File: config.mk
export PLATFORM = ihp-sg13g2
export DESIGN_NAME = mano_io_term_flat
export DESIGN_NICKNAME = d
export VERILOG_FILES = /design/src/rtl/mano_io_term_if.sv /design/src/rtl/mano_io_term.sv /design/src/flat_wrapper.sv
export SDC_FILE = /design/constraint.sdc
export NUM_CORES = 1
export LEC_CHECK = 0
export ABC_AREA = 1
export BUFFER_PORTS_ARGS = -buffer_cell sg13g2_buf_4
export CAP_MARGIN = 30
export CORE_MARGIN = 20
export CORE_UTILIZATION = 27
export DETAILED_ROUTE_END_ITERATION = 10
export SETUP_SLACK_MARGIN = 0.2
export SYNTH_ARGS = -nofsm -noshare
export SYNTH_HDL_FRONTEND = slang
export SYNTH_SLANG_ARGS = --single-unit
export TNS_END_PERCENT = 30
File: constraint.sdc
create_clock -name mclk -period 1.96 [get_ports mclk]
set_input_delay 0.098 -clock mclk [delete_from_list [all_inputs] [get_ports mclk]]
set_output_delay 0.098 -clock mclk [all_outputs]
set_load 0.02 [all_outputs]
File: src/rtl/mano_io_term_if.sv
// ----------------------------------------------------------------------------
// mano_io_term_if
// Groups the terminal responder's datapath-side and serial-pin signals.
//
// Parameters:
//   CHARWIDTH : INPR/OUTR width and serial data bits per frame
//
// Signals:
//   rxd        serial input, idle high, asynchronous to the system clock
//   txd        serial output, idle high
//   FGI        current input-flag level from the datapath
//   FGO        current output-flag level from the datapath
//   OUTR       output register contents
//   out_start  one-cycle pulse: OUT instruction executed
//   err_clr    clears the sticky error flags
//   inpr_data  received character, drives the INPR load input
//   inpr_ld    one-cycle pulse: load INPR from inpr_data
//   fgi_set    one-cycle pulse: set FGI
//   fgo_set    one-cycle pulse: set FGO
//   tx_busy    high while a frame is being transmitted
//   rx_ovr     sticky: character dropped because FGI was still set
//   rx_ferr    sticky: framing (or parity) error
//
// Modports:
//   slave  : the terminal responder (mano_io_term)
//   master : the datapath / serial environment driving it
// ----------------------------------------------------------------------------
interface mano_io_term_if #(
  parameter int CHARWIDTH = 8
);
  logic                 rxd;
  logic                 txd;
  logic                 FGI;
  logic                 FGO;
  logic [CHARWIDTH-1:0] OUTR;
  logic                 out_start;
  logic                 err_clr;
  logic [CHARWIDTH-1:0] inpr_data;
  logic                 inpr_ld;
  logic                 fgi_set;
  logic                 fgo_set;
  logic                 tx_busy;
  logic                 rx_ovr;
  logic                 rx_ferr;

  modport slave (
    input  rxd, FGI, FGO, OUTR, out_start, err_clr,
    output txd, inpr_data, inpr_ld, fgi_set, fgo_set, tx_busy, rx_ovr, rx_ferr
  );

  modport master (
    output rxd, FGI, FGO, OUTR, out_start, err_clr,
    input  txd, inpr_data, inpr_ld, fgi_set, fgo_set, tx_busy, rx_ovr, rx_ferr
  );
endinterface

File: src/rtl/mano_io_term.sv
// ----------------------------------------------------------------------------
// mano_io_term
// Terminal-side I/O responder for the MANO computer: the device end of the
// FGI/FGO handshake. Received 8N1 characters are handed to INPR with an
// FGI set pulse; an OUT instruction starts serialisation of OUTR on txd and
// FGO is set again once the frame (including the stop bit) has gone out.
//
// Parameters:
//   CLKS_PER_BIT : mclk cycles per serial bit (even, >= 4)
//   CHARWIDTH    : data bits per frame, INPR/OUTR width
//
// Ports:
//   mclk  : system clock
//   mrst  : synchronous active-high reset
//   io    : mano_io_term_if.slave (flags, registers, serial pins, status)
//
// Build option:
//   MANO_IO_PARITY_EN : when defined, an even-parity bit follows the data
//                       bits in both directions (CHARWIDTH+3 bit frames);
//                       an rx parity mismatch drops the character and sets
//                       rx_ferr.
// ----------------------------------------------------------------------------
module mano_io_term #(
  parameter int CLKS_PER_BIT = 16,
  parameter int CHARWIDTH    = 8
) (
  input  logic              mclk,
  input  logic              mrst,
  mano_io_term_if.slave     io
);

  localparam int CNT_W = $clog2(CLKS_PER_BIT);
  localparam int BIT_W = (CHARWIDTH > 2) ? $clog2(CHARWIDTH) : 1;

  localparam logic [CNT_W-1:0] CNT_FULL = CNT_W'(CLKS_PER_BIT - 1);
  localparam logic [CNT_W-1:0] CNT_HALF = CNT_W'(CLKS_PER_BIT / 2 - 1);
  localparam logic [CNT_W-1:0] CNT_ONE  = CNT_W'(1);
  localparam logic [CNT_W-1:0] CNT_ZERO = {CNT_W{1'b0}};
  localparam logic [BIT_W-1:0] BIT_LAST = BIT_W'(CHARWIDTH - 1);
  localparam logic [BIT_W-1:0] BIT_ONE  = BIT_W'(1);
  localparam logic [BIT_W-1:0] BIT_ZERO = {BIT_W{1'b0}};
  localparam logic [CHARWIDTH-1:0] CHAR_ZERO = {CHARWIDTH{1'b0}};

  typedef enum logic [2:0] {
    RX_IDLE  = 3'd0,
    RX_START = 3'd1,
    RX_DATA  = 3'd2,
    RX_PAR   = 3'd3,
    RX_STOP  = 3'd4
  } rx_state_e;

  typedef enum logic [2:0] {
    TX_IDLE  = 3'd0,
    TX_LOAD  = 3'd1,
    TX_START = 3'd2,
    TX_DATA  = 3'd3,
    TX_PAR   = 3'd4,
    TX_STOP  = 3'd5,
    TX_DONE  = 3'd6
  } tx_state_e;

  // Even parity: the bit that makes the total count of ones even.
  function automatic logic even_par(input logic [CHARWIDTH-1:0] d);
    return ^d;
  endfunction

  // FGO is only observed by the datapath; this block never needs its level.
  logic unused_fgo_s;
  assign unused_fgo_s = io.FGO;

  // ---------------- receive side state ----------------
  logic                 rxd_s1_q, rxd_s1_d;
  logic                 rxd_s2_q, rxd_s2_d;
  logic                 rxd_prev_q, rxd_prev_d;
  rx_state_e            rx_state_q, rx_state_d;
  logic [CNT_W-1:0]     rx_cnt_q, rx_cnt_d;
  logic [BIT_W-1:0]     rx_bit_q, rx_bit_d;
  logic [CHARWIDTH-1:0] rx_sh_q, rx_sh_d;
  logic                 rx_par_err_q, rx_par_err_d;
  logic [CHARWIDTH-1:0] inpr_data_q, inpr_data_d;
  logic                 inpr_ld_q, inpr_ld_d;
  logic                 fgi_set_q, fgi_set_d;
  logic                 rx_ovr_q, rx_ovr_d;
  logic                 rx_ferr_q, rx_ferr_d;
  logic                 rx_tick_s;

  // ---------------- transmit side state ----------------
  tx_state_e            tx_state_q, tx_state_d;
  logic [CNT_W-1:0]     tx_cnt_q, tx_cnt_d;
  logic [BIT_W-1:0]     tx_bit_q, tx_bit_d;
  logic [CHARWIDTH-1:0] tx_sh_q, tx_sh_d;
  logic                 tx_par_q, tx_par_d;
  logic                 txd_q, txd_d;
  logic                 tx_busy_q, tx_busy_d;
  logic                 fgo_set_q, fgo_set_d;
  logic                 tx_tick_s;

  // Receive synchroniser, rx FSM next-state and sticky error flag logic.
  always_comb begin
    rxd_s1_d     = io.rxd;
    rxd_s2_d     = rxd_s1_q;
    rxd_prev_d   = rxd_s2_q;
    rx_state_d   = rx_state_q;
    rx_cnt_d     = rx_cnt_q;
    rx_bit_d     = rx_bit_q;
    rx_sh_d      = rx_sh_q;
    rx_par_err_d = rx_par_err_q;
    inpr_data_d  = inpr_data_q;
    inpr_ld_d    = 1'b0;
    fgi_set_d    = 1'b0;
    rx_tick_s    = (rx_cnt_q == CNT_ZERO);

    // Clear first so that an error event below in the same cycle wins.
    if (io.err_clr) begin
      rx_ovr_d  = 1'b0;
      rx_ferr_d = 1'b0;
    end else begin
      rx_ovr_d  = rx_ovr_q;
      rx_ferr_d = rx_ferr_q;
    end

    case (rx_state_q)
      RX_IDLE: begin
        if (rxd_prev_q && !rxd_s2_q) begin
          rx_state_d = RX_START;
          rx_cnt_d   = CNT_HALF;
        end else begin
          rx_state_d = RX_IDLE;
        end
      end

      RX_START: begin
        if (rx_tick_s) begin
          // Still low at mid-bit: a real start bit; otherwise a glitch.
          if (!rxd_s2_q) begin
            rx_state_d   = RX_DATA;
            rx_cnt_d     = CNT_FULL;
            rx_bit_d     = BIT_ZERO;
            rx_par_err_d = 1'b0;
          end else begin
            rx_state_d = RX_IDLE;
          end
        end else begin
          rx_cnt_d = rx_cnt_q - CNT_ONE;
        end
      end

      RX_DATA: begin
        if (rx_tick_s) begin
          // LSB arrives first, so shift in from the top.
          rx_sh_d  = {rxd_s2_q, rx_sh_q[CHARWIDTH-1:1]};
          rx_cnt_d = CNT_FULL;
          if (rx_bit_q == BIT_LAST) begin
`ifdef MANO_IO_PARITY_EN
            rx_state_d = RX_PAR;
`else
            rx_state_d = RX_STOP;
`endif
          end else begin
            rx_bit_d = rx_bit_q + BIT_ONE;
          end
        end else begin
          rx_cnt_d = rx_cnt_q - CNT_ONE;
        end
      end

      RX_PAR: begin
        if (rx_tick_s) begin
          rx_par_err_d = (rxd_s2_q != even_par(rx_sh_q));
          rx_state_d   = RX_STOP;
          rx_cnt_d     = CNT_FULL;
        end else begin
          rx_cnt_d = rx_cnt_q - CNT_ONE;
        end
      end

      RX_STOP: begin
        if (rx_tick_s) begin
          rx_state_d = RX_IDLE;
          if (rxd_s2_q && !rx_par_err_q) begin
            if (!io.FGI) begin
              inpr_data_d = rx_sh_q;
              inpr_ld_d   = 1'b1;
              fgi_set_d   = 1'b1;
            end else begin
              rx_ovr_d = 1'b1;
            end
          end else begin
            rx_ferr_d = 1'b1;
          end
        end else begin
          rx_cnt_d = rx_cnt_q - CNT_ONE;
        end
      end

      default: begin
        rx_state_d = RX_IDLE;
        rx_cnt_d   = CNT_ZERO;
        rx_bit_d   = BIT_ZERO;
      end
    endcase
  end

  // Transmit FSM next-state, serial output and FGO handshake logic.
  always_comb begin
    tx_state_d = tx_state_q;
    tx_cnt_d   = tx_cnt_q;
    tx_bit_d   = tx_bit_q;
    tx_sh_d    = tx_sh_q;
    tx_par_d   = tx_par_q;
    txd_d      = txd_q;
    tx_busy_d  = tx_busy_q;
    fgo_set_d  = 1'b0;
    tx_tick_s  = (tx_cnt_q == CNT_ZERO);

    case (tx_state_q)
      TX_IDLE: begin
        if (io.out_start) begin
          tx_state_d = TX_LOAD;
        end else begin
          tx_state_d = TX_IDLE;
        end
      end

      // OUTR was written on the out_start edge, so it is valid only now.
      TX_LOAD: begin
        tx_sh_d    = io.OUTR;
        tx_par_d   = even_par(io.OUTR);
        txd_d      = 1'b0;
        tx_busy_d  = 1'b1;
        tx_cnt_d   = CNT_FULL;
        tx_state_d = TX_START;
      end

      TX_START: begin
        if (tx_tick_s) begin
          txd_d      = tx_sh_q[0];
          tx_sh_d    = {1'b0, tx_sh_q[CHARWIDTH-1:1]};
          tx_bit_d   = BIT_ZERO;
          tx_cnt_d   = CNT_FULL;
          tx_state_d = TX_DATA;
        end else begin
          tx_cnt_d = tx_cnt_q - CNT_ONE;
        end
      end

      TX_DATA: begin
        if (tx_tick_s) begin
          tx_cnt_d = CNT_FULL;
          if (tx_bit_q == BIT_LAST) begin
`ifdef MANO_IO_PARITY_EN
            txd_d      = tx_par_q;
            tx_state_d = TX_PAR;
`else
            txd_d      = 1'b1;
            tx_state_d = TX_STOP;
`endif
          end else begin
            txd_d    = tx_sh_q[0];
            tx_sh_d  = {1'b0, tx_sh_q[CHARWIDTH-1:1]};
            tx_bit_d = tx_bit_q + BIT_ONE;
          end
        end else begin
          tx_cnt_d = tx_cnt_q - CNT_ONE;
        end
      end

      TX_PAR: begin
        if (tx_tick_s) begin
          txd_d      = 1'b1;
          tx_cnt_d   = CNT_FULL;
          tx_state_d = TX_STOP;
        end else begin
          tx_cnt_d = tx_cnt_q - CNT_ONE;
        end
      end

      TX_STOP: begin
        if (tx_tick_s) begin
          tx_state_d = TX_DONE;
        end else begin
          tx_cnt_d = tx_cnt_q - CNT_ONE;
        end
      end

      // out_start is not looked at here, so a late OUT cannot retrigger.
      TX_DONE: begin
        fgo_set_d  = 1'b1;
        tx_busy_d  = 1'b0;
        tx_state_d = TX_IDLE;
      end

      default: begin
        tx_state_d = TX_IDLE;
        txd_d      = 1'b1;
        tx_busy_d  = 1'b0;
        tx_cnt_d   = CNT_ZERO;
        tx_bit_d   = BIT_ZERO;
      end
    endcase
  end

  // State and output registers for both directions with synchronous reset.
  always_ff @(posedge mclk) begin
    if (mrst) begin
      rxd_s1_q     <= 1'b1;
      rxd_s2_q     <= 1'b1;
      rxd_prev_q   <= 1'b1;
      rx_state_q   <= RX_IDLE;
      rx_cnt_q     <= CNT_ZERO;
      rx_bit_q     <= BIT_ZERO;
      rx_sh_q      <= CHAR_ZERO;
      rx_par_err_q <= 1'b0;
      inpr_data_q  <= CHAR_ZERO;
      inpr_ld_q    <= 1'b0;
      fgi_set_q    <= 1'b0;
      rx_ovr_q     <= 1'b0;
      rx_ferr_q    <= 1'b0;
      tx_state_q   <= TX_IDLE;
      tx_cnt_q     <= CNT_ZERO;
      tx_bit_q     <= BIT_ZERO;
      tx_sh_q      <= CHAR_ZERO;
      tx_par_q     <= 1'b0;
      txd_q        <= 1'b1;
      tx_busy_q    <= 1'b0;
      fgo_set_q    <= 1'b0;
    end else begin
      rxd_s1_q     <= rxd_s1_d;
      rxd_s2_q     <= rxd_s2_d;
      rxd_prev_q   <= rxd_prev_d;
      rx_state_q   <= rx_state_d;
      rx_cnt_q     <= rx_cnt_d;
      rx_bit_q     <= rx_bit_d;
      rx_sh_q      <= rx_sh_d;
      rx_par_err_q <= rx_par_err_d;
      inpr_data_q  <= inpr_data_d;
      inpr_ld_q    <= inpr_ld_d;
      fgi_set_q    <= fgi_set_d;
      rx_ovr_q     <= rx_ovr_d;
      rx_ferr_q    <= rx_ferr_d;
      tx_state_q   <= tx_state_d;
      tx_cnt_q     <= tx_cnt_d;
      tx_bit_q     <= tx_bit_d;
      tx_sh_q      <= tx_sh_d;
      tx_par_q     <= tx_par_d;
      txd_q        <= txd_d;
      tx_busy_q    <= tx_busy_d;
      fgo_set_q    <= fgo_set_d;
    end
  end

  assign io.txd       = txd_q;
  assign io.inpr_data = inpr_data_q;
  assign io.inpr_ld   = inpr_ld_q;
  assign io.fgi_set   = fgi_set_q;
  assign io.fgo_set   = fgo_set_q;
  assign io.tx_busy   = tx_busy_q;
  assign io.rx_ovr    = rx_ovr_q;
  assign io.rx_ferr   = rx_ferr_q;

endmodule

File: src/flat_wrapper.sv
// flat-port wrapper written by rule: the top's interface ports become plain ports
module mano_io_term_flat 
#(
  parameter int CLKS_PER_BIT = 16,
  parameter int CHARWIDTH    = 8
)
  (mclk, mrst, io_rxd, io_FGI, io_FGO, io_OUTR, io_out_start, io_err_clr, io_txd, io_inpr_data, io_inpr_ld, io_fgi_set, io_fgo_set, io_tx_busy, io_rx_ovr, io_rx_ferr);
  mano_io_term_if #(.CHARWIDTH(CHARWIDTH)) io_i ();
  input  logic mclk;
  input  logic mrst;
  input wire logic [$bits(io_i.rxd)-1:0] io_rxd;
  input wire logic [$bits(io_i.FGI)-1:0] io_FGI;
  input wire logic [$bits(io_i.FGO)-1:0] io_FGO;
  input wire logic [$bits(io_i.OUTR)-1:0] io_OUTR;
  input wire logic [$bits(io_i.out_start)-1:0] io_out_start;
  input wire logic [$bits(io_i.err_clr)-1:0] io_err_clr;
  output wire logic [$bits(io_i.txd)-1:0] io_txd;
  output wire logic [$bits(io_i.inpr_data)-1:0] io_inpr_data;
  output wire logic [$bits(io_i.inpr_ld)-1:0] io_inpr_ld;
  output wire logic [$bits(io_i.fgi_set)-1:0] io_fgi_set;
  output wire logic [$bits(io_i.fgo_set)-1:0] io_fgo_set;
  output wire logic [$bits(io_i.tx_busy)-1:0] io_tx_busy;
  output wire logic [$bits(io_i.rx_ovr)-1:0] io_rx_ovr;
  output wire logic [$bits(io_i.rx_ferr)-1:0] io_rx_ferr;
  assign io_i.rxd = io_rxd;
  assign io_i.FGI = io_FGI;
  assign io_i.FGO = io_FGO;
  assign io_i.OUTR = io_OUTR;
  assign io_i.out_start = io_out_start;
  assign io_i.err_clr = io_err_clr;
  assign io_txd = io_i.txd;
  assign io_inpr_data = io_i.inpr_data;
  assign io_inpr_ld = io_i.inpr_ld;
  assign io_fgi_set = io_i.fgi_set;
  assign io_fgo_set = io_i.fgo_set;
  assign io_tx_busy = io_i.tx_busy;
  assign io_rx_ovr = io_i.rx_ovr;
  assign io_rx_ferr = io_i.rx_ferr;
  mano_io_term #(.CLKS_PER_BIT(CLKS_PER_BIT), .CHARWIDTH(CHARWIDTH)) u_core (.mclk(mclk), .mrst(mrst), .io(io_i));
endmodule
File: ihp-sg13g2_excerpts/config.mk
# Excerpt of ihp-sg13g2/config.mk
# The design's config.mk overrides what is set with ?=.
export DONT_USE_CELLS += \
sg13g2_lgcp_1 \
sg13g2_sighold \
sg13g2_slgcp_1 \
sg13g2_dfrbp_2
export MIN_ROUTING_LAYER    ?= Metal2
export MAX_ROUTING_LAYER    ?= Metal5
File: ihp-sg13g2_excerpts/tech.lef
# Excerpt of ihp-sg13g2/lef/sg13g2_tech.lef
LAYER Metal1
  TYPE ROUTING ;
  DIRECTION HORIZONTAL ;
  PITCH 0.42 ;
  WIDTH 0.16 ;
END Metal1
LAYER Metal2
  TYPE ROUTING ;
  DIRECTION VERTICAL ;
  PITCH 0.48 ;
  WIDTH 0.20 ;
END Metal2
LAYER Metal3
  TYPE ROUTING ;
  DIRECTION HORIZONTAL ;
  PITCH 0.42 ;
  WIDTH 0.20 ;
END Metal3
LAYER Metal4
  TYPE ROUTING ;
  DIRECTION VERTICAL ;
  PITCH 0.48 ;
  WIDTH 0.20 ;
END Metal4
LAYER Metal5
  TYPE ROUTING ;
  DIRECTION HORIZONTAL ;
  PITCH 0.42 ;
  WIDTH 0.20 ;
END Metal5
# Excerpt of ihp-sg13g2/lef/sg13g2_stdcell.lef
SITE CoreSite
  CLASS CORE ;
  SIZE 0.48 BY 3.78 ;
END CoreSite
File: ihp-sg13g2_excerpts/setRC.tcl
# Excerpt of ihp-sg13g2/setRC.tcl
# kohm/um and pF/um, for estimates until the routed wires are extracted.
set_layer_rc -layer Metal2 -resistance 2.53519E-03 -capacitance 1.69121E-04
set_layer_rc -layer Metal3 -resistance 1.54329E-03 -capacitance 1.82832E-04
set_layer_rc -layer Metal4 -resistance 6.31424E-04 -capacitance 1.66454E-04
set_layer_rc -layer Metal5 -resistance 6.84051E-04 -capacitance 8.57431E-05
set_wire_rc -signal -resistance 2.07259E-03 -capacitance 1.73072E-04
set_wire_rc -clock -resistance 2.48603E-03 -capacitance 1.44812E-04
File: ihp-sg13g2_excerpts/cells.lib
/* Parts of the Liberty data used for synthesis and timing (excerpt, values as in the source).
   Cells: for some kinds of gate, the type with the most instances after synthesis (run 1). It also
   covers part of the worst setup path after synthesis (run 1). Some of that path's arcs have their
   delay table, in full. Other cells, attributes and tables are omitted. */
/* ihp-sg13g2/lib/sg13g2_stdcell_typ_1p20V_25C.lib */
library (sg13g2_stdcell_typ_1p20V_25C) {
  delay_model : table_lookup;
  capacitive_load_unit (1,pf);
  leakage_power_unit : "1pW";
  time_unit : "1ns";
  voltage_unit : "1V";
  nom_temperature : 25;
  nom_voltage : 1.2;
  operating_conditions (sg13g2_stdcell_typ_1p20V_25C) {
    process : 1;
    temperature : 25;
    voltage : 1.2;
  }
  lu_table_template (TIMING_DELAY_7x7ds1) {
    variable_1 : input_net_transition;
    variable_2 : total_output_net_capacitance;
  }
  cell (sg13g2_a21oi_1) {
    area : 9.072;
    cell_leakage_power : 114.477;
    pin (Y) {
      direction : "output";
      function : "!((A1*A2)+B1)";
    }
    pin (A1) {
      direction : "input";
      capacitance : 0.00301392;
      rise_capacitance : 0.00298592;
      fall_capacitance : 0.00304192;
    }
    pin (A2) {
      direction : "input";
      capacitance : 0.00304949;
      rise_capacitance : 0.00309582;
      fall_capacitance : 0.00300316;
    }
    pin (B1) {
      direction : "input";
      capacitance : 0.00287829;
      rise_capacitance : 0.0029488;
      fall_capacitance : 0.00280779;
    }
  }
  cell (sg13g2_dfrbpq_1) {
    area : 48.9888;
    cell_leakage_power : 510.516;
    pin (Q) {
      direction : "output";
      function : "IQ";
      timing () {
        related_pin : "CLK";
        timing_sense : non_unate;
        timing_type : rising_edge;
        cell_fall (TIMING_DELAY_7x7ds1) {
          index_1 ("0.0186, 0.0966, 0.174, 0.3294, 0.6408, 1.263, 2.5074");
          index_2 ("0.001, 0.0234, 0.039, 0.0648, 0.108, 0.18, 0.3");
          values ( \
            "0.154285, 0.209118, 0.243731, 0.300859, 0.396453, 0.555453, 0.820278", \
            "0.191894, 0.246853, 0.281603, 0.338701, 0.434144, 0.593605, 0.857955", \
            "0.217177, 0.272107, 0.306819, 0.363899, 0.459339, 0.618299, 0.883161", \
            "0.253708, 0.308658, 0.343414, 0.400468, 0.495945, 0.654813, 0.919667", \
            "0.304544, 0.359502, 0.394272, 0.451322, 0.546755, 0.705678, 0.97054", \
            "0.373717, 0.428682, 0.463415, 0.520528, 0.615938, 0.774976, 1.03977", \
            "0.460282, 0.51517, 0.549932, 0.607023, 0.702482, 0.861511, 1.12629" \
          );
        }
      }
    }
    pin (CLK) {
      direction : "input";
      capacitance : 0.00276968;
      rise_capacitance : 0.00296935;
      fall_capacitance : 0.00253673;
    }
    pin (D) {
      direction : "input";
      capacitance : 0.00141962;
      rise_capacitance : 0.00140953;
      fall_capacitance : 0.00142972;
    }
    pin (RESET_B) {
      direction : "input";
      capacitance : 0.00508666;
      rise_capacitance : 0.00509659;
      fall_capacitance : 0.00507838;
    }
    ff (IQ,IQN) {
      clear : "RESET_B'";
      clocked_on : "CLK";
      next_state : "D";
    }
  }
  cell (sg13g2_inv_1) {
    area : 5.4432;
    cell_leakage_power : 63.0032;
    pin (Y) {
      direction : "output";
      function : "!(A)";
    }
    pin (A) {
      direction : "input";
      capacitance : 0.00286745;
      rise_capacitance : 0.0029192;
      fall_capacitance : 0.00281571;
    }
  }
  cell (sg13g2_nand2_1) {
    area : 7.2576;
    cell_leakage_power : 81.2456;
    pin (Y) {
      direction : "output";
      function : "!(A*B)";
    }
    pin (A) {
      direction : "input";
      capacitance : 0.00288593;
      rise_capacitance : 0.00292764;
      fall_capacitance : 0.00284422;
    }
    pin (B) {
      direction : "input";
      capacitance : 0.00297812;
      rise_capacitance : 0.00309603;
      fall_capacitance : 0.0028602;
    }
  }
  cell (sg13g2_nor2_2) {
    area : 10.8864;
    pin (Y) {
      direction : "output";
      function : "!(A+B)";
      timing () {
        related_pin : "A";
        timing_sense : negative_unate;
        timing_type : combinational;
        cell_rise (TIMING_DELAY_7x7ds1) {
          index_1 ("0.0186, 0.0966, 0.174, 0.3294, 0.6408, 1.263, 2.5074");
          index_2 ("0.001, 0.0234, 0.039, 0.0648, 0.108, 0.18, 0.3");
          values ( \
            "0.0393946, 0.106203, 0.15156, 0.226241, 0.351065, 0.55913, 0.905332", \
            "0.0627281, 0.136898, 0.183051, 0.258155, 0.383367, 0.591488, 0.938075", \
            "0.0745904, 0.16073, 0.209575, 0.286174, 0.411712, 0.620061, 0.966714", \
            "0.0886413, 0.198483, 0.254663, 0.338018, 0.468399, 0.678387, 1.02547", \
            "0.103554, 0.253653, 0.325128, 0.424193, 0.570256, 0.792368, 1.14477", \
            "0.12346, 0.326083, 0.422011, 0.551189, 0.728166, 0.984079, 1.36435", \
            "0.151259, 0.4223, 0.551574, 0.725507, 0.961217, 1.27751, 1.72753" \
          );
        }
      }
    }
    pin (A) {
      direction : "input";
      capacitance : 0.00580332;
      rise_capacitance : 0.0057576;
      fall_capacitance : 0.00584904;
    }
    pin (B) {
      direction : "input";
      capacitance : 0.00560432;
      rise_capacitance : 0.00575112;
      fall_capacitance : 0.00545751;
    }
  }
  cell (sg13g2_o21ai_1) {
    area : 9.072;
    pin (Y) {
      direction : "output";
      function : "!((A1+A2)*B1)";
      timing () {
        related_pin : "A2";
        timing_sense : negative_unate;
        timing_type : combinational;
        cell_rise (TIMING_DELAY_7x7ds1) {
          index_1 ("0.0186, 0.0966, 0.174, 0.3294, 0.6408, 1.263, 2.5074");
          index_2 ("0.001, 0.0234, 0.039, 0.0648, 0.108, 0.18, 0.3");
          values ( \
            "0.0584838, 0.216364, 0.323736, 0.501108, 0.797254, 1.29094, 2.11355", \
            "0.0878974, 0.251992, 0.359716, 0.537206, 0.834034, 1.32767, 2.1505", \
            "0.108542, 0.286795, 0.394957, 0.572486, 0.869307, 1.3633, 2.186", \
            "0.138326, 0.351492, 0.466028, 0.646014, 0.942668, 1.43697, 2.25916", \
            "0.182284, 0.454787, 0.590403, 0.787454, 1.09313, 1.58775, 2.4096", \
            "0.246029, 0.602823, 0.773941, 1.01491, 1.36082, 1.8818, 2.7062", \
            "0.341258, 0.812032, 1.03885, 1.34698, 1.78162, 2.39048, 3.28783" \
          );
        }
      }
    }
    pin (A1) {
      direction : "input";
      capacitance : 0.00337155;
      rise_capacitance : 0.00346418;
      fall_capacitance : 0.00327892;
    }
    pin (A2) {
      direction : "input";
      capacitance : 0.0033406;
      rise_capacitance : 0.00352754;
      fall_capacitance : 0.00315366;
    }
    pin (B1) {
      direction : "input";
      capacitance : 0.00320963;
      rise_capacitance : 0.00329962;
      fall_capacitance : 0.00311964;
    }
  }
}
After elaboration in Yosys (flattened, before gate mapping)
Index checks and enable logic that the tools add are counted.
W data, S select, Z words.
- ROM bits: 0
- logic and storage cells: 149
- bits of input ports: 15
- RAM bits: 0
- bits in latches: 0
- output and inout bits: 15
- flip-flop bits (word level): 54
- memories: 0
- divide/modulo/power cells: 0
- shift-type cells: 0
- mux-type cells: 58
- reduce and logical (&&, ||, !) cells: 30
- multiply operators: 0
- bitwise operators: 8
- eq/ne operators: 30
- add/subtract/negate cells: 4
- order comparisons: 0
- operators by type and width (kind ; count):
    $mux W3 ; 17
    $pmux W4 S4 ; 2
    $mux W4 ; 7
    $mux W8 ; 3
    $pmux W8 S3 ; 1
    $ne A2 B1 Y1 const B ; 11
    $mux W1 ; 20
    $reduce_and A4 Y1 ; 5
    $eq A3 B3 Y1 const B ; 6
    $pmux W3 S3 ; 2
    $pmux W3 S6 ; 1
    $pmux W3 S5 ; 1
    $reduce_and A5 Y1 ; 3
    $eq A3 B2 Y1 const B ; 4
    $ne A2 B2 Y1 const B ; 5
    $reduce_or A5 Y1 ; 2
    $reduce_or A3 Y1 ; 3
    $logic_not A4 Y1 ; 2
    $not A1 Y1 ; 8
    $reduce_xor A8 Y1 ; 1
    $sub A4 B1 Y4 const B ; 2
    $add A3 B1 Y3 const B ; 2
    $eq A3 B1 Y1 const B ; 2
    $logic_not A3 Y1 ; 2
    other kinds (13) ; 18

Depth between registers and ports, before layout
Gate-level depths: netlist (run 1).
- depth in word-level cells: 5
- mapped depth: 11
- depth with buffers taken out: 11

Least setup slack after synthesis (run 1)
Ideal clock, no wire load.
- path kind: reg2reg
- start: register u_core.rx_cnt_q[0]
- end: register u_core.inpr_data_q[6], in the netlist u_core.io.inpr_data[6]
- slack: 0.892 ns
- arrival: 0.946 ns
- stages on the path, launching flop included: 11
- period minus slack after synthesis: 1.068 ns
- required time: 1.838 ns
- path through: dfrbpq_1 nor2_2 nand2_2 nor2_2 nand2_2 nor2_2 nand2b_2 buf_4 buf_8 o21ai_1 a21oi_1
- word-level cells in the longest chain between the ends: 2
- RTL lines (element ; RTL line ; RTL):
    start, declared ; mano_io_term.sv:76 ; logic [CNT_W-1:0] rx_cnt_q, rx_cnt_d;
    start signal, assigned ; mano_io_term.sv:332 ; rx_cnt_q <= rx_cnt_d;
    $logic_not A4 Y1 ; mano_io_term.sv:111 ; rx_tick_s = (rx_cnt_q == CNT_ZERO);
    $reduce_and A4 Y1 (no source line) ; n/a ;
    end signal, assigned ; mano_io_term.sv:336 ; inpr_data_q <= inpr_data_d;
    end, declared ; mano_io_term.sv:80 ; logic [CHARWIDTH-1:0] inpr_data_q, inpr_data_d;
No other way between the ends.
A chain may end at the register's enable or synchronous reset.

Worst setup path in the final report (run 1)
Same ends and word-level chain as after synthesis.

Use of the excerpt's cells after synthesis (run 1)
- cells by type (cell ; count ; total area (sq um)):
    dfrbpq_1 ; 54 ; 2645.4
    inv_1 ; 52 ; 283.0
    a21oi_1 ; 50 ; 453.6
    nand2_1 ; 42 ; 304.8
    o21ai_1 ; 40 ; 362.9
    nor2_2 ; 3 ; 32.7
    other types (19) ; 116 ; 1068.6
    total ; 357 ; 5151.0

Worst setup path after synthesis (run 1), arc by arc
Ideal clock, no wire load.
- path kind: reg2reg
- clock arrival at the launching flip-flop: 0.0000 ns
- arcs (cell ; pins ; edge in and out ; slew at the input (ns) ; fanout ; load capacitance (pF) ; arc delay (ns)):
    dfrbpq_1 ; CLK->Q ; rise->fall ; 0.0000 ; 4 ; 0.0176 ; 0.1860
    nor2_2 ; A->Y ; fall->rise ; 0.0621 ; 2 ; 0.0108 ; 0.0834
    nand2_2 ; A->Y ; rise->fall ; 0.0668 ; 2 ; 0.0083 ; 0.0588
    nor2_2 ; B->Y ; fall->rise ; 0.0454 ; 8 ; 0.0303 ; 0.1314
    nand2_2 ; A->Y ; rise->fall ; 0.1427 ; 3 ; 0.0112 ; 0.0858
    nor2_2 ; B->Y ; fall->rise ; 0.0654 ; 2 ; 0.0088 ; 0.0699
    nand2b_2 ; B->Y ; rise->fall ; 0.0617 ; 1 ; 0.0036 ; 0.0454
    buf_4 ; A->X ; fall->fall ; 0.0320 ; 8 ; 0.0305 ; 0.0894
    buf_8 ; A->X ; fall->fall ; 0.0382 ; 10 ; 0.0300 ; 0.0826
    o21ai_1 ; A2->Y ; fall->rise ; 0.0274 ; 1 ; 0.0030 ; 0.0756
    a21oi_1 ; B1->Y ; rise->fall ; 0.0686 ; 1 ; 0.0014 ; 0.0375
- arrival: 0.9458 ns
- required time: 1.8378 ns
- slack: 0.8920 ns

==> results of run 1 <==
-- Yosys cell counts --
cell type	count	area share [%]
a21o_1	1	0.25
a21oi_1	50	8.8
a22oi_1	2	0.42
and2_1	2	0.35
buf_1	9	1.3
buf_4	1	0.28
buf_8	1	0.46
dfrbpq_1	54	51
inv_1	52	5.5
inv_2	3	0.42
nand2_1	42	5.9
nand2_2	5	1.1
nand2b_1	7	1.2
nand2b_2	1	0.28
nand3_1	9	1.6
nand3b_1	3	0.74
nor2_1	32	4.5
nor2_2	3	0.63
nor2b_1	21	3.7
nor3_1	10	1.8
nor3_2	1	0.32
o21ai_1	40	7.0
tiehi	1	0.14
xnor2_1	5	1.4
xor2_1	2	0.56
-- worst min-delay path: stages --
cell and delay (ps):
buf_4 60, nand3_1 40, a21oi_1 50
-- worst min path at each step --
stage	startpoint	end	slack, ps	cells after the start
global route	io_OUTR[7]	u_core.tx_sh_q[7]	30	3
CTS	io_OUTR[7]	u_core.tx_sh_q[7]	30	3
detailed placement	mrst	u_core.io.tx_busy	250	2
finish	io_OUTR[7]	u_core.tx_sh_q[7]	50	3
global placement	mrst	u_core.io.tx_busy	240	2
floorplan	io_rxd	u_core.rxd_s1_q	190	1
-- kinds of logic (layout without fill, tap and decap cells) --
logic type	Yosys count	after routing
AND/OR/NAND/NOR	136	136
AO/OA/AOI/OAI	93	93
buffers and inverters	66	110
flip-flops	54	54
XOR/XNOR	7	7
other	1	54
-- per-stage QoR --
| stage | power, uW | instance area (um2) | hold WS, ps | util [%] | cells |
|---|---|---|---|---|---|
| after floorplan | 2084 | 5536 | 194.8 | - | 410 |
| after global placement | 2210 | 5940 | 237.2 | 32.59 | 441 |
| after detailed placement | 2224 | 5940 | 245.3 | 32.59 | 441 |
| after CTS | 2637 | 6115 | 26.92 | 33.55 | 454 |
| after global routing | 2742 | 6115 | 26.38 | 33.55 | 454 |
| final | 2607 | 6115 | 46.47 | 33.55 | 454 |
-- registers in the layout (all words and copies together), names as in the netlist --
register,count
u_core.io.txd,1
u_core.rxd_prev_d,1
u_core.io.tx_busy,1
u_core.rx_bit_q,3
u_core.io.fgo_set,1
u_core.io.inpr_data,8
u_core.rx_cnt_q,4
u_core.tx_sh_q,8
u_core.tx_state_q,3
u_core.rxd_prev_q,1
u_core.rxd_s1_q,1
u_core.rx_par_err_q,1
u_core.tx_cnt_q,4
u_core.io.inpr_ld,1
u_core.io.rx_ferr,1
u_core.io.rx_ovr,1
u_core.rx_sh_q,8
u_core.tx_bit_q,3
u_core.rx_state_q,3
-- layout by cell type, fill, tap and decap left out, types with 5 or more instances in the layout --
master / count
inv_1: 54
dfrbpq_1: 54
nor2b_1: 21
xnor2_1: 5
nand2b_1: 7
nand3_1: 9
buf_1: 14
a21oi_1: 50
o21ai_1: 40
nor2_1: 32
buf_4: 37
nand2_1: 42
nor3_1: 10
tiehi: 54
nand2_2: 5
-- per-layer routing --
layer	GRT usage, %	wire (um)	vias up
Metal1	-	-	1329
Metal5	0	0	-
Metal4	0	110	0
Metal2	9.086	4337	963
Metal3	6.051	3607	24
-- what timing repair did --
action / in CTS / in global routing
setup endpoints to repair: 0 / 0
setup buffers: 0 / 0
endpoints found under the hold margin: 2 / 0
hold buffers: 2 / 0
-- final cells by class --
| class | instances | area share [%] |
|---|---|---|
| Tie cell | 54 | 6.409 |
| Sequential cell | 54 | 43.26 |
| Multi-Input combinational cell | 236 | 34.18 |
| Timing Repair Buffer | 44 | 8.843 |
| Clock inverter | 2 | 0.1780 |
| Clock buffer | 9 | 2.137 |
| Inverter | 55 | 4.985 |
-- where the power goes --
| part | switching, uW | internal (uW) | total, uW |
|---|---|---|---|
| clock | 230 | 173 | 404 |
| sequential | 54.9 | 1640 | 1700 |
| combinational | 306 | 201 | 508 |
==> reports/summary.txt, run 1 <==
reg2reg path depth - 9
Layout Skew - 6.153 ps
first-pass GRT wire length - 13.58 mm
initial antenna violation count - 0
Synth Register Bits - 54
worst skew pair latency - 230 ps
synthesized area - 5151 um2
Final Max Slew Viols - 0
Num CTS Buffers - 9
Setup WS post-layout - 684.2 ps
post-cts resize count - 0
Seq/Total Area, Yosys - 51.36%
final setup vio count - 0
CTS max path bufs - 2
largest net degree at the start of global routing - 9
post-synthesis xor/xnor area fraction - 1.973%
actual slew at the worst max-slew pin - 283.0 ps
syn avg cell area - 14.43 um2
DR iter-0 viols - 44
post-synthesis compound-gate area fraction - 16.52%
largest family of logic cells by synthesized area - simple AND/OR/NAND/NOR gates
CP max stage cell - dfrbpq_1
reg-to-reg setup timing slack - 680 ps
vias in the first global route - 2361
drt drc - 0
Worst-path clk slew - 50 ps
CP arrival - 1390 ps
num ports - 30
Final Hold Violating Endpoints - 0
unrepaired setup endpoints after global routing - false
CP Launch Point - u_core.rx_cnt_q[0]
r2r endpoint - u_core.io.inpr_data[6]
total grt overflow - 0
Global Route Usage Sum - 3.700%
status - finished clean
1st-pass router iterations - 4
FF+latch area - 2645 um2
Antenna Cells - 0
tap cells - 0
dpl ws - 683.7 ps
row cnt - 35
multiplexer share of the synthesized area - 0%
area delta synth->final - 18.70%
relative slew slack - 88.71%
Worst Setup Start Kind - flip-flop
Core Region - 18230 um2
CTS tree - built
Synth cell types - 25
clock sink count - 54
Pwr Density - 426.3 nW/um2
Tcrit/Tclk final - 65.09%
CP Buf/Inv Count - 1
H-tree Lvls - 3
final WL - 8.055 mm
Critical Path RT - 2080 ps
Ys Warns - 1
max-fanout violation count - 0
Post-DRT Antenna Nets - 0
I/O Buffers - 28
layout net count - 469
CP Depth - 9
vias - 2316
Final GP Congestion - 0.4905
CP endpoint kind - flip-flop
worst r2r src - u_core.rx_cnt_q[0]
Peak Freq - 783.8 MHz
post-DP HPWL - 6.394 mm
post-synthesis simple-gate area fraction - 22.09%
Worst Setup EP - u_core.io.inpr_data[6]
DR vias/cell - 5.101
Crit Path Max Fanout - 8
cells after synthesis - 357
most frequent CP cell - nor2_2
root buffer cell - buf_4
layout cell share with drive strength beyond 1 - 11.01%
# fillers - 1214
hold crit path type - in -> reg
CP max stage delay - 220 ps
Lkg Pwr - 0.7799 uW
WL/cell - 17.74 um
WS Path Type - reg -> reg
Initial Utilization - 28.26%
largest delay contributor family on the critical path - simple AND/OR/NAND/NOR gates
Max VDD drop - 5783 uV
die area - 31730 um2
max_cap viols - 0
total negative setup slack - 0 ps
min Tclk post-route - 1276 ps
Multi-input gate area - 2090 um2
CP cell instances - nor2_2 > nand2_2 > nor2_2 > nand2_2 > nor2_2 > nand2b_2 > buf_1 > o21ai_1 > a21oi_1
die span in x - 178.1 um
Die H - 178.1 um
(Power assumes the default switching activity.)
==> run 2, diff against run 1 <==
clock period = 1.3 ns   (was 1.96 ns; I/O delays follow)
==> run 2 against run 1 <==
  * Design area up 4.0%
  * First-iteration DRC count up 36%
  * Critical path depth unchanged
  * Highest routed layer unchanged
==> reports/summary.txt, run 2 (same netlist as run 1, synthesis figures left out) <==
Critical Path RT - 1420 ps (was 2080 ps)
Final GP Congestion - 0.4965 (was 0.4905)
actual slew at the worst max-slew pin - 248.2 ps (was 283.0 ps)
Final Hold Violating Endpoints - 0 (unchanged)
Post-DRT Antenna Nets - 0 (unchanged)
Setup WS post-layout - 236.2 ps (was 684.2 ps)
num ports - 30 (unchanged)
worst skew pair latency - 240 ps (was 230 ps)
1st-pass router iterations - 4 (unchanged)
I/O Buffers - 28 (unchanged)
DR iter-0 viols - 60 (was 44)
status - finished clean (unchanged)
die area - 31730 um2 (unchanged)
hold crit path type - in -> reg (unchanged)
most frequent cells in the layout - tiehi (54), inv_1 (51), a21oi_1 (48), dfrbpq_1 (46), nand2_1 (41) (was inv_1 (54), dfrbpq_1 (54), tiehi (54), a21oi_1 (50), nand2_1 (42))
CTS max path bufs - 2 (unchanged)
total negative setup slack - 0 ps (unchanged)
vias in the first global route - 2332 (was 2361)
fin area - 6358 um2 (was 6115 um2)
Antenna Cells - 0 (unchanged)
clock sink count - 54 (unchanged)
initial antenna violation count - 0 (unchanged)
min Tclk post-route - 1064 ps (was 1276 ps)
Final Max Slew Viols - 0 (unchanged)
Max VDD drop - 12100 uV (was 5783 uV)
root buffer cell - buf_4 (unchanged)
vias - 2359 (was 2316)
final WL - 8.162 mm (was 8.055 mm)
area delta synth->final - 23.42% (was 18.70%)
Initial Utilization - 28.26% (unchanged)
post-placement cell area - 5989 um2 (was 5940 um2)
reg-to-reg setup timing slack - 240 ps (was 680 ps)
unrepaired setup endpoints after global routing - true (was false)
Worst-path clk slew - 50 ps (about the same)
dpl ws - 156.7 ps (was 683.7 ps)
Num CTS Buffers - 9 (unchanged)
first-pass GRT wire length - 13.26 mm (was 13.58 mm)
max-fanout violation count - 0 (unchanged)
largest net degree at the start of global routing - 9 (unchanged)
Peak Freq - 940.0 MHz (was 783.8 MHz)
tap cells - 0 (unchanged)
CP arrival - 1190 ps (was 1390 ps)
Pwr Density - 638.6 nW/um2 (was 426.3 nW/um2)
Global Route Usage Sum - 3.612% (was 3.700%)
final setup vio count - 0 (unchanged)
WL/cell - 17.29 um (was 17.74 um)
relative slew slack - 90.10% (was 88.71%)
total grt overflow - 0 (unchanged)
CTS tree - built (unchanged)
DR vias/cell - 4.998 (was 5.101)
Tcrit/Tclk final - 81.83% (was 65.09%)
die span in x - 178.1 um (unchanged)
# fillers - 1216 (was 1214)
layout cell share with drive strength beyond 1 - 16.31% (was 11.01%)
H-tree Lvls - 3 (unchanged)
Final Core Density - 34.88% (was 33.55%)
most common cell after layout, fill and taps aside - tiehi
WS Path Type - reg -> reg (unchanged)
drt drc - 0 (unchanged)
Worst Setup Start Kind - flip-flop (unchanged)
CP endpoint kind - flip-flop (unchanged)
row cnt - 35 (unchanged)
layout net count - 487 (was 469)
Core Region - 18230 um2 (unchanged)
max_cap viols - 0 (unchanged)
Layout Skew - 9.153 ps (was 6.153 ps)
post-DP HPWL - 6.313 mm (was 6.394 mm)
Die H - 178.1 um (unchanged)
Crit Path Max Fanout - 8 (unchanged)
Lkg Pwr - 0.7625 uW (was 0.7799 uW)
-- run 2: area by class of cell --
| cell class | instances | area (um2) | area share (%) |
|---|---|---|---|
| clock buffer | 9 | 130.6 | 2.055 |
| clock inverter | 2 | 10.89 | 0.1712 |
| inverter | 55 | 310.3 | 4.880 |
| multi-input combinational | 236 | 2130 | 33.50 |
| sequential | 54 | 2660 | 41.84 |
| tie | 54 | 391.9 | 6.164 |
| timing repair buffer | 62 | 723.9 | 11.39 |
-- run 2: power breakdown --
part           switching, uW  internal, uW
clock network            356           260
registers               82.1          2480
logic                    502           378
-- run 2: repair_timing --
action,in CTS,in global routing
hold endpoints to repair,4,1
hold buffers,2,1
setup endpoints to repair,10,35
setup buffers,0,12
pin swaps,0,4
resized for setup,3,22
-- run 2: routing by layer --
metal / wire (um) / up-vias / share of wire (%) / GRT usage (%)
Metal1: - / 1359 / - / -
Metal2: 4387 / 986 / 54 / 8.683
Metal3: 3672 / 14 / 45 / 6.051
Metal4: 102 / 0 / 1.2 / 0
Metal5: 0 / - / 0 / 0
-- run 2: through the flow --
step,hold slack (ps),std cells,total power (uW)
final,26.32,472,4060
after global routing,8.395,472,4272
after CTS,3.987,459,4009
after detailed placement,231.1,446,3377
after global placement,224.5,446,3356
after floorplan,161.8,410,3142
-- run 2: final timing paths --
kind / startpoint / depth (start not counted) / endpoint
setup / recovery: u_core.rx_cnt_q[0] / 9 / u_core.io.inpr_data[4]
hold / removal: io_OUTR[7] / 3 / u_core.tx_sh_q[7]
setup reg to reg: u_core.rx_cnt_q[0] / 9 / u_core.io.inpr_data[4]
hold reg to reg: u_core.rxd_s1_q / 1 / u_core.rxd_prev_d
-- run 2: critical path, stage by stage (launching register included) --
cell and delay (ps):
dfrbpq_2 210, nor2_2 70, nand2_2 60, nor2_2 90, nand2_2 90, nor2_2 80
nand2b_2 90, buf_2 130, o21ai_1 100, a21oi_1 40
